===== src/rtl/nabp_filter_mapper_pkg.sv =====
// Shared constants and state types for the filtered-projection mapper.
// Widths and helpers are used by the mapper and its bus interface.
package nabp_filter_mapper_pkg;

  localparam int DATA_WIDTH  = 16;
  localparam int NO_SAMPLES  = 256;
  localparam int NO_ANGLES   = 180;
  localparam int POS_WIDTH   = 10;
  localparam int ADDR_WIDTH  = 16;

  localparam int ANGLE_WIDTH = $clog2(NO_ANGLES);
  localparam int SAMPLE_BITS = $clog2(NO_SAMPLES);

  localparam logic signed [POS_WIDTH-1:0] N_SAMP_POS =
    POS_WIDTH'(NO_SAMPLES);

  typedef enum logic {
    IDLE_S,
    MAP_S
  } mapper_states;

  typedef enum logic [1:0] {
    SH_IDLE_S,
    SH_KICK_S,
    SH_SHIFT_S,
    SH_DONE_S
  } shifter_states;

  // First RAM word of a projection row.
  function automatic logic [ADDR_WIDTH-1:0] angle_base(
    input logic [ANGLE_WIDTH-1:0] idx
  );
    return ADDR_WIDTH'(idx) * ADDR_WIDTH'(NO_SAMPLES);
  endfunction

endpackage


===== src/rtl/nabp_filter_mapper_if.sv =====
// Mapper bus: shifter controls, filtered RAM port, line buffer feed.
// master is the mapper side, slave is the surrounding fabric.
interface nabp_filter_mapper_if
  import nabp_filter_mapper_pkg::*;
();

  logic                   mp_kick;
  logic                   mp_shift_en;
  logic                   mp_done;
  logic [ANGLE_WIDTH-1:0] sc_angle_idx;
  logic [POS_WIDTH-1:0]   sc_start_pos;
  logic                   sc_reverse;

  logic [ADDR_WIDTH-1:0]  fr_addr;
  logic                   fr_en;
  logic [DATA_WIDTH-1:0]  fr_data;

  logic [DATA_WIDTH-1:0]  lb_val;
  logic                   lb_val_valid;
  logic                   busy;

  modport master (
    input  mp_kick,
    input  mp_shift_en,
    input  mp_done,
    input  sc_angle_idx,
    input  sc_start_pos,
    input  sc_reverse,
    output fr_addr,
    output fr_en,
    input  fr_data,
    output lb_val,
    output lb_val_valid,
    output busy
  );

  modport slave (
    output mp_kick,
    output mp_shift_en,
    output mp_done,
    output sc_angle_idx,
    output sc_start_pos,
    output sc_reverse,
    input  fr_addr,
    input  fr_en,
    output fr_data,
    input  lb_val,
    input  lb_val_valid,
    input  busy
  );

endinterface


===== src/rtl/nabp_filter_mapper.sv =====
// Filtered-projection address generator and sample fetcher.
// Out-of-detector positions are zero-filled for the line buffer.
module nabp_filter_mapper
  import nabp_filter_mapper_pkg::*;
(
  input  logic clk,
  input  logic reset,
  nabp_filter_mapper_if.master bus
);

  mapper_states state_q, state_d;

  logic signed [POS_WIDTH-1:0] pos_q, pos_d;
  logic [ADDR_WIDTH-1:0]       base_q, base_d;
  logic                        rev_q, rev_d;
  logic                        shift_q, shift_d;
  logic                        rng_q, rng_d;
  logic [DATA_WIDTH-1:0]       hold_q, hold_d;

  logic                        map_w;
  logic                        in_range;
  logic                        rd;
  logic signed [POS_WIDTH-1:0] step;
  logic [DATA_WIDTH-1:0]       lb_now;

  assign map_w    = (state_q == MAP_S);
  assign in_range = !pos_q[POS_WIDTH-1] && (pos_q < N_SAMP_POS);
  assign rd       = map_w && bus.mp_shift_en && !bus.mp_kick;
  assign step     = rev_q ? '1 : POS_WIDTH'(1);

  assign bus.fr_en   = rd && in_range;
  assign bus.fr_addr = base_q +
    ADDR_WIDTH'(pos_q[SAMPLE_BITS-1:0]);

  // Fresh sample on the cycle after a shift, otherwise the last one.
  assign lb_now = shift_q ? (rng_q ? bus.fr_data : '0) : hold_q;

  assign bus.lb_val       = lb_now;
  assign bus.lb_val_valid = shift_q;
  assign bus.busy         = map_w;

  // Next state: a kick always relatches, shifts step the position.
  always_comb begin
    state_d = state_q;
    pos_d   = pos_q;
    base_d  = base_q;
    rev_d   = rev_q;
    shift_d = rd;
    rng_d   = in_range;
    hold_d  = lb_now;
    unique case (1'b1)
      bus.mp_kick: begin
        state_d = MAP_S;
        pos_d   = bus.sc_start_pos;
        base_d  = angle_base(bus.sc_angle_idx);
        rev_d   = bus.sc_reverse;
      end
      (!bus.mp_kick && map_w): begin
        if (bus.mp_shift_en) pos_d = pos_q + step;
        if (bus.mp_done) state_d = IDLE_S;
      end
      default: ;
    endcase
  end

  // State and one-cycle read pipe; reset drops any in-flight read.
  always_ff @(posedge clk or posedge reset) begin
    if (reset) begin
      state_q <= IDLE_S;
      pos_q   <= '0;
      base_q  <= '0;
      rev_q   <= 1'b0;
      shift_q <= 1'b0;
      rng_q   <= 1'b0;
      hold_q  <= '0;
    end else begin
      state_q <= state_d;
      pos_q   <= pos_d;
      base_q  <= base_d;
      rev_q   <= rev_d;
      shift_q <= shift_d;
      rng_q   <= rng_d;
      hold_q  <= hold_d;
    end
  end

endmodule


===== src/flat_wrapper.sv =====
// flat-port wrapper written by rule: the top's interface ports become plain ports
module nabp_filter_mapper_flat import nabp_filter_mapper_pkg::*;
  (clk, reset, bus_mp_kick, bus_mp_shift_en, bus_mp_done, bus_sc_angle_idx, bus_sc_start_pos, bus_sc_reverse, bus_fr_addr, bus_fr_en, bus_fr_data, bus_lb_val, bus_lb_val_valid, bus_busy);
  nabp_filter_mapper_if bus_i ();
  input  logic clk;
  input  logic reset;
  input wire logic [$bits(bus_i.mp_kick)-1:0] bus_mp_kick;
  input wire logic [$bits(bus_i.mp_shift_en)-1:0] bus_mp_shift_en;
  input wire logic [$bits(bus_i.mp_done)-1:0] bus_mp_done;
  input wire logic [$bits(bus_i.sc_angle_idx)-1:0] bus_sc_angle_idx;
  input wire logic [$bits(bus_i.sc_start_pos)-1:0] bus_sc_start_pos;
  input wire logic [$bits(bus_i.sc_reverse)-1:0] bus_sc_reverse;
  output wire logic [$bits(bus_i.fr_addr)-1:0] bus_fr_addr;
  output wire logic [$bits(bus_i.fr_en)-1:0] bus_fr_en;
  input wire logic [$bits(bus_i.fr_data)-1:0] bus_fr_data;
  output wire logic [$bits(bus_i.lb_val)-1:0] bus_lb_val;
  output wire logic [$bits(bus_i.lb_val_valid)-1:0] bus_lb_val_valid;
  output wire logic [$bits(bus_i.busy)-1:0] bus_busy;
  assign bus_i.mp_kick = bus_mp_kick;
  assign bus_i.mp_shift_en = bus_mp_shift_en;
  assign bus_i.mp_done = bus_mp_done;
  assign bus_i.sc_angle_idx = bus_sc_angle_idx;
  assign bus_i.sc_start_pos = bus_sc_start_pos;
  assign bus_i.sc_reverse = bus_sc_reverse;
  assign bus_fr_addr = bus_i.fr_addr;
  assign bus_fr_en = bus_i.fr_en;
  assign bus_i.fr_data = bus_fr_data;
  assign bus_lb_val = bus_i.lb_val;
  assign bus_lb_val_valid = bus_i.lb_val_valid;
  assign bus_busy = bus_i.busy;
  nabp_filter_mapper u_core (.clk(clk), .reset(reset), .bus(bus_i));
endmodule

===== config.mk =====
export PLATFORM = ihp-sg13g2
export DESIGN_NAME = nabp_filter_mapper_flat
export DESIGN_NICKNAME = d
export VERILOG_FILES = /design/src/rtl/nabp_filter_mapper_pkg.sv /design/src/rtl/nabp_filter_mapper_if.sv /design/src/rtl/nabp_filter_mapper.sv /design/src/flat_wrapper.sv
export SDC_FILE = /design/constraint.sdc
export NUM_CORES = 1
export LEC_CHECK = 0
export BUFFER_PORTS_ARGS = -buffer_cell sg13g2_buf_2
export CORE_MARGIN = 35
export CORE_UTILIZATION = 53
export DETAILED_ROUTE_END_ITERATION = 7
export PLACE_DENSITY = 0.83
export SKIP_LAST_GASP = 1
export SLEW_MARGIN = 20
export SYNTH_ARGS = -nofsm -noshare
export SYNTH_HDL_FRONTEND = slang
export SYNTH_SLANG_ARGS = --single-unit

===== constraint.sdc =====
create_clock -name clk -period 1.8 [get_ports clk]
set_input_delay 0.18 -clock clk [delete_from_list [all_inputs] [get_ports clk]]
set_output_delay 0.18 -clock clk [all_outputs]
set_load 0.01 [all_outputs]

==> qor.txt, run 1 <==
Number of distinct library cells after synthesis: 27
Global placement routability congestion: 0.571
Total power divided by cell area: 489 nW/µm²
Signal arrival time at the worst endpoint: 1.16 ns
Pins Over Slew Limit: 0
Grt ovf: 0
Switch Pwr: 0.352 mW
Main area contributors after synthesis: dfrbpq_1 (59%), mux2_1 (6.9%), a22oi_1 (6.6%), inv_1 (3.5%), buf_1 (3.0%)
Worst vdd ir: 0.00245 V
Sw frac: 18.3%
Source-to-sink clock delay at the later pin of the worst-skew pair: 0.22 ns
Main synth FF type: dfrbpq_1
Unrepaired setup endpoints after global routing: false
DRT iter0 DRCs: 60
Most used standard cell by instance count after synthesis: dfrbpq_1
First-pass GRT wire length: 10700 µm
Cell accounting for the most synthesized area: dfrbpq_1
Proportion of synthesized chip area in sequential cells: 59.2%
Multi-input logic area: 1050 µm²
Worst Max-Slew Pin Slew: 0.222 ns
Startpoint kind of the worst setup timing path: register
CTS resizes: 0
Standard cell core area: 5520 µm²
Share of the clock period used by the worst path after layout: 74.3%
Area delta synth->final: 25.0%
CTS tree: done
Average size of a mapped cell: 19.1 µm²
GRT Util Overall: 4.66%
Fraction of layout instances using a drive strength above 1: 35.3%
Antenna-violating nets left: 0
Worst EP required: 1.62 ns
Routed via count: 1342
Buffers added on ports: 74
Number of hold buffers added after cts: 0
Number of standard cells after synthesis: 165
Clock tree root buffer cell: buf_4
Count of standard-cell rows: 19
Maximum number of pins on one net before global-route repair: 9
Net count after synthesis: 205
Outcome: finished clean
Worst hold path startpoint: bus_sc_start_pos[0]
Cell area reported after detailed placement: 3790 µm²
Register clock-pin slew on the reported worst setup and hold paths: 0.04 ns
Postcts setup bufs: 0
Worst hold path type: in2reg
CP Capture Type: output pin
Number of nets in the layout: 289
Filler cell count in the final layout: 260
Die height: 147 µm
Count of synthesis-stage warnings from yosys: 1
Number of setup violations in the final report: 0
DRT Pass-1 Iters: 4
Parity-gate share of the synthesized area counting xor and xnor cells: 5.08%
Number of well-tap cells placed: 0
Final worst hold slack: 0.121 ns
Worst Skew: 0.00230 ns
Portion of total power attributed to combinational logic: 14.1%
Share of cell area taken by muxes after synthesis: 6.92%
Proportion of netlist area held by the largest area contributor: 59.2%
Routed wire length: 7550 µm
Largest fanout on the critical path: 6
Number of clock sinks: 38
Highest achievable clock rate: 747 MHz
Horiz. Die Dim: 147 µm
Initial Util: 57.0%
Routed length on Metal3: 3320 µm
Routed WL per cell: 30.3 µm
Worst R2R Start: u_core.pos_q[3]
Clk pwr share: 18.9%
Netlist area before placement: 3150 µm²
Hpwl dp: 6370 µm
Sequential standard cell area: 1860 µm²
Number of max-fanout violations in the final report: 0
Largest buffer count on any clock path: 2
Final critical delay including setup and external delays: 1.34 ns
Final Hold Fails: 0
Avg Vias per Cell: 5.39
Routed wl Metal4: 23 µm
Number of violations of the max-capacitance limit: 0
Metal2 WL: 4210 µm
Number of global-route vias before repair: 1415
Leakage power summed over all cells: 124 nW
Total die area: 21600 µm²
Sequential fraction of design power: 67.0%
DRC Markers: 0
Relative slew slack: 91.1%
Initial antenna violation count: 0
Area fraction in and, or, nand and nor cells after synthesis: 10.9%
Total non-filler cell area in the finished layout: 3930 µm²
Commonest cells in the synthesized netlist: dfrbpq_1 (38), inv_1 (20), a22oi_1 (19), buf_1 (13), mux2_1 (12)
Top-level I/O count: 75
Internal: 1.57 mW
Final total negative setup slack: 0 ns
CTS HTree Levels: 3
Source of the critical timing path: u_core.bus.lb_val_valid
Synth Register Bits: 38
N_diodes: 0
Worst Setup Path Type: reg2out
Utilization after layout: 71.3%
Area fraction in compound gates after synthesis: 10.4%
Dominant combinational cell family by area after synthesis: simple AND/OR/NAND/NOR gates
Clock buffers created by TritonCTS: 9
[worst max-delay path, stage by stage (launching register included)]
cell	delay [ns]
dfrbpq_1	0.19
and2_1	0.15
buf_1	0.16
buf_1	0.17
a22oi_1	0.10
inv_1	0.07
buf_2	0.09
[flip-flops by register name, indices dropped and copies added, names as in the netlist]
signal	flops
u_core.hold_q	16
u_core.pos_q	10
u_core.base_q	8
u_core.bus.busy	1
u_core.bus.lb_val_valid	1
u_core.rev_q	1
u_core.rng_q	1
[per-stage QoR]
stage	setup slack, ns	total power [mW]	cells
after global routing	0.376	2.00	249
after detailed placement	0.715	1.58	238
after floorplan	0.751	1.45	165
final	0.462	1.92	249
after global placement	0.760	1.57	238
after CTS	0.465	1.94	249
[path summary, 6_finish.rpt]
path / slack, ns / to / depth (start not counted)
min reg2reg: 0.27 / u_core.rng_q / 1
max: 0.46 / bus_lb_val[8] / 6
min in group asynchronous: 0.27 / u_core.hold_q[6] / 2
min: 0.12 / u_core.pos_q[0] / 3
max reg2reg: 0.75 / u_core.pos_q[8] / 6
max in group asynchronous: 1.05 / u_core.base_q[13] / 4
[placed cells by master (no fill, tap or decap)]
cell type / count
buf_2: 74
dfrbpq_1: 38
inv_1: 22
a22oi_1: 19
buf_1: 14
mux2_1: 12
nand2_1: 9
buf_4: 9
o21ai_1: 8
and2_1: 6
nor2_1: 6
xnor2_1: 6
xor2_1: 5
a21oi_1: 4
nand4_1: 3
nor2b_2: 2
nand3_1: 2
a21o_1: 1
and2_2: 1
and4_1: 1
and3_1: 1
nor2_2: 1
nor4_1: 1
and3_2: 1
nor3_1: 1
nand2b_1: 1
nand3b_1: 1
[area by class of cell]
cell class	count	area share (%)
Multi-Input combinational cell	92	26.7
Clock inverter	2	0.277
Timing Repair Buffer	88	19.6
Clock buffer	9	3.32
Inverter	20	2.77
Sequential cell	38	47.3
[routing by layer]
metal   part of all wire (%)  global-route usage, %  vias to the layer above
Metal5                 0.040                      0                        -
Metal4                  0.30                      0                        2
Metal3                    44                   7.87                       12
Metal2                    56                   11.1                      577
Metal1                     -                      -                      751
[kinds of logic after synthesis]
| logic type | Yosys count |
|---|---|
| flops | 38 |
| mux | 12 |
| compound gates | 32 |
| xor+xnor | 11 |
| simple gates | 37 |
| buf+inv | 35 |
[power by group through the flow]
stage / registers [mW] / logic [mW] / clock network (mW)
global placement: 1.30 / 0.270 / 0
floorplan: 1.30 / 0.151 / 0
CTS: 1.29 / 0.279 / 0.372
global route: 1.29 / 0.300 / 0.402
finish: 1.29 / 0.271 / 0.364
detailed placement: 1.30 / 0.276 / 0
No activity file was read; power rests on OpenSTA's default activity.
==> run 2, diff against run 1 <==
CORE_UTILIZATION = 44   (was 53)
PLACE_DENSITY = 0.73   (was 0.83)
clock period = 1.1 ns   (was 1.8 ns; I/O delays follow)
==> run 2 against run 1 <==
Net effect:
- wire length down 1.7%
- die area rose by 10%
- clock-buffer cell count did not move
- sequential power increased by 64%
- sequential cell count did not move
- largest cell class unchanged
==> qor.txt, run 2 (synthesis gave the netlist of run 1 again) <==
Routed WL per cell: 29.0 µm (-4.4%)
Worst hold path type: in2reg
Utilization after layout: 60.1% (-11 points)
Register with the highest flop count: u_core.hold_q
DRC Markers: 0 (unchanged)
Number of clock sinks: 38 (unchanged)
Highest achievable clock rate: 968 MHz
Total buffers and inverters traversed by the critical path: 0 (-4)
Source-to-sink clock delay at the later pin of the worst-skew pair: 0.22 ns (about the same)
Outcome: finished clean
Standard cell core area: 6710 µm² (+22%)
Max FFs per register: 16 (unchanged)
CTS tree: done
Number of global-route vias before repair: 1360 (-3.9%)
Initial antenna violation count: 0 (unchanged)
Grt ovf: 0 (unchanged)
Number of max-fanout violations in the final report: 0 (unchanged)
Largest fanout on the critical path: 6 (unchanged)
DRT iter0 DRCs: 51 (-15%)
Count of standard-cell rows: 21 (+2)
Signal arrival time at the worst endpoint: 1.13 ns (-0.03 ns)
Largest registers ranked by flip-flop count: u_core.hold_q: 16 flops, u_core.pos_q: 10 flops, u_core.base_q: 8 flops
Number of well-tap cells placed: 0 (unchanged)
Clock buffers created by TritonCTS: 9 (unchanged)
Filler cell count in the final layout: 354 (+36%)
Area delta synth->final: 28.1%
Maximum single-stage delay on the critical path: 0.24 ns (+0.05 ns)
Hpwl dp: 6270 µm (-1.6%)
Number of violations of the max-capacitance limit: 0 (unchanged)
Worst vdd ir: 0.00456 V (+87%)
Antenna-violating nets left: 0 (unchanged)
Worst Max-Slew Pin Slew: 0.195 ns (-0.0273 ns)
Total non-filler cell area in the finished layout: 4030 µm² (+2.5%)
Most frequent standard cell in the layout excluding fill and tap cells: buf_2
Die height: 155 µm (+5.1%)
Uppermost signal routing layer after detailed routing: Metal4
Clock tree root buffer cell: buf_4
Worst Setup Path Type: reg2reg
Routed via count: 1354 (+0.89%)
Buffers added on ports: 74 (unchanged)
Maximum number of pins on one net before global-route repair: 9 (unchanged)
Placed cell count: 243 (+2.1%)
Cell area reported after detailed placement: 3860 µm² (+1.7%)
Avg Vias per Cell: 5.29 (-1.9%)
Final critical delay including setup and external delays: 1.03 ns
Worst Skew: 0.00383 ns (+0.00152 ns)
Routed wire length: 7430 µm (-1.7%)
GRT Util Overall: 4.09% (-0.57 points)
Gate family responsible for the most delay along the worst path: simple AND/OR/NAND/NOR gates
Worst EP required: 1.19 ns (-0.43 ns)
CP Capture Type: register
Count of placed standard cells in the final layout, fillers left out: 256 (+2.8%)
Final worst hold slack: 0.0488 ns (-0.0723 ns)
Horiz. Die Dim: 155 µm (+5.1%)
Crit-path slowest cell: dfrbpq_1
Total die area: 23900 µm² (+10%)
Number of hold buffers added after cts: 0 (unchanged)
Initial Util: 46.9% (-10 points)
Top-level I/O count: 75 (unchanged)
DRT Pass-1 Iters: 4 (unchanged)
Share of the clock period used by the worst path after layout: 93.9%
Routed length on Metal3: 3630 µm (+9.4%)
Total power divided by cell area: 782 nW/µm² (+60%)
Number of setup violations in the final report: 0 (unchanged)
First-pass GRT wire length: 10200 µm (-4.2%)
Most frequent cells in the layout: buf_2 (79), dfrbpq_1 (38), inv_1 (21), a22oi_1 (19), buf_1 (13)
Ordered list of cells on the worst path: nor2b_2 -> and3_2 -> a22oi_1 -> xor2_1 -> o21ai_1
Metal2 WL: 3770 µm (-10%)
Routed wl Metal4: 19 µm (-17%)
Register clock-pin slew on the reported worst setup and hold paths: 0.04 ns (about the same)
N_diodes: 0 (unchanged)
Pins Over Slew Limit: 0 (unchanged)
Relative slew slack: 92.2% (+1.1 points)
Leakage power summed over all cells: 192 nW (+55%)
Largest buffer count on any clock path: 2 (unchanged)
Number of nets in the layout: 296 (+2.4%)
Fraction of layout instances using a drive strength above 1: 38.7% (+3.3 points)
Final Hold Fails: 0 (unchanged)
CTS HTree Levels: 3 (unchanged)
Startpoint kind of the worst setup timing path: register
Global placement routability congestion: 0.554 (-3.0%)
## run 2: changes by cell type in the layout (fill, tap and decap cells not counted), sizes merged
cell | before | now
buf | 97 | 104
## run 2: final timing paths
kind	slack, ns	start	end	cells after the start
setup / recovery	0.07	u_core.rev_q	u_core.pos_q[8]	5
hold / removal	0.05	bus_sc_start_pos[1]	u_core.pos_q[1]	3
setup reg to reg	0.07	u_core.rev_q	u_core.pos_q[8]	5
hold reg to reg	0.28	u_core.pos_q[9]	u_core.rng_q	1
max in group asynchronous	0.59	reset	u_core.pos_q[3]	4
min in group asynchronous	0.25	reset	u_core.hold_q[9]	2
## run 2: power by group
part / switching [mW] / internal (mW)
logic: 0.217 / 0.231
registers: 0.0621 / 2.05
clock network: 0.289 / 0.304
total: 0.569 / 2.58
## run 2: layout make-up
cell class                      count  area (µm²)  share of cell area (%)
Timing Repair Buffer               95         864                    21.4
Multi-Input combinational cell     92        1050                    26.1
Clock inverter                      2        10.9                   0.270
Inverter                           20         111                    2.75
Clock buffer                        9         131                    3.24
Sequential cell                    38        1860                    46.2
## run 2: timing repair
action	in CTS	in global routing
pin swaps	0	1
setup buffers	0	2
endpoints found under the setup margin	7	17
gates resized for setup	1	6
## run 2: metal layers
| metal | GRT usage, % | vias up |
|---|---|---|
| Metal5 | 0 | - |
| Metal2 | 9.06 | 585 |
| Metal1 | - | 761 |
| Metal4 | 0 | 0 |
| Metal3 | 7.43 | 8 |
## run 2: worst min-delay path, stage by stage
cell and delay (ns):
buf_2 0.06, nand2_1 0.03, o21ai_1 0.04
## run 2: per-stage QoR
step                total power [mW]  setup slack (ns)  TNS (ns)
finish                          3.15            0.0673         0
global route                    3.27          -0.00403  -0.00403
CTS                             3.18           0.00179         0
detailed placement              2.59            0.0879         0
global placement                2.58             0.134         0
floorplan                       2.37             0.121         0
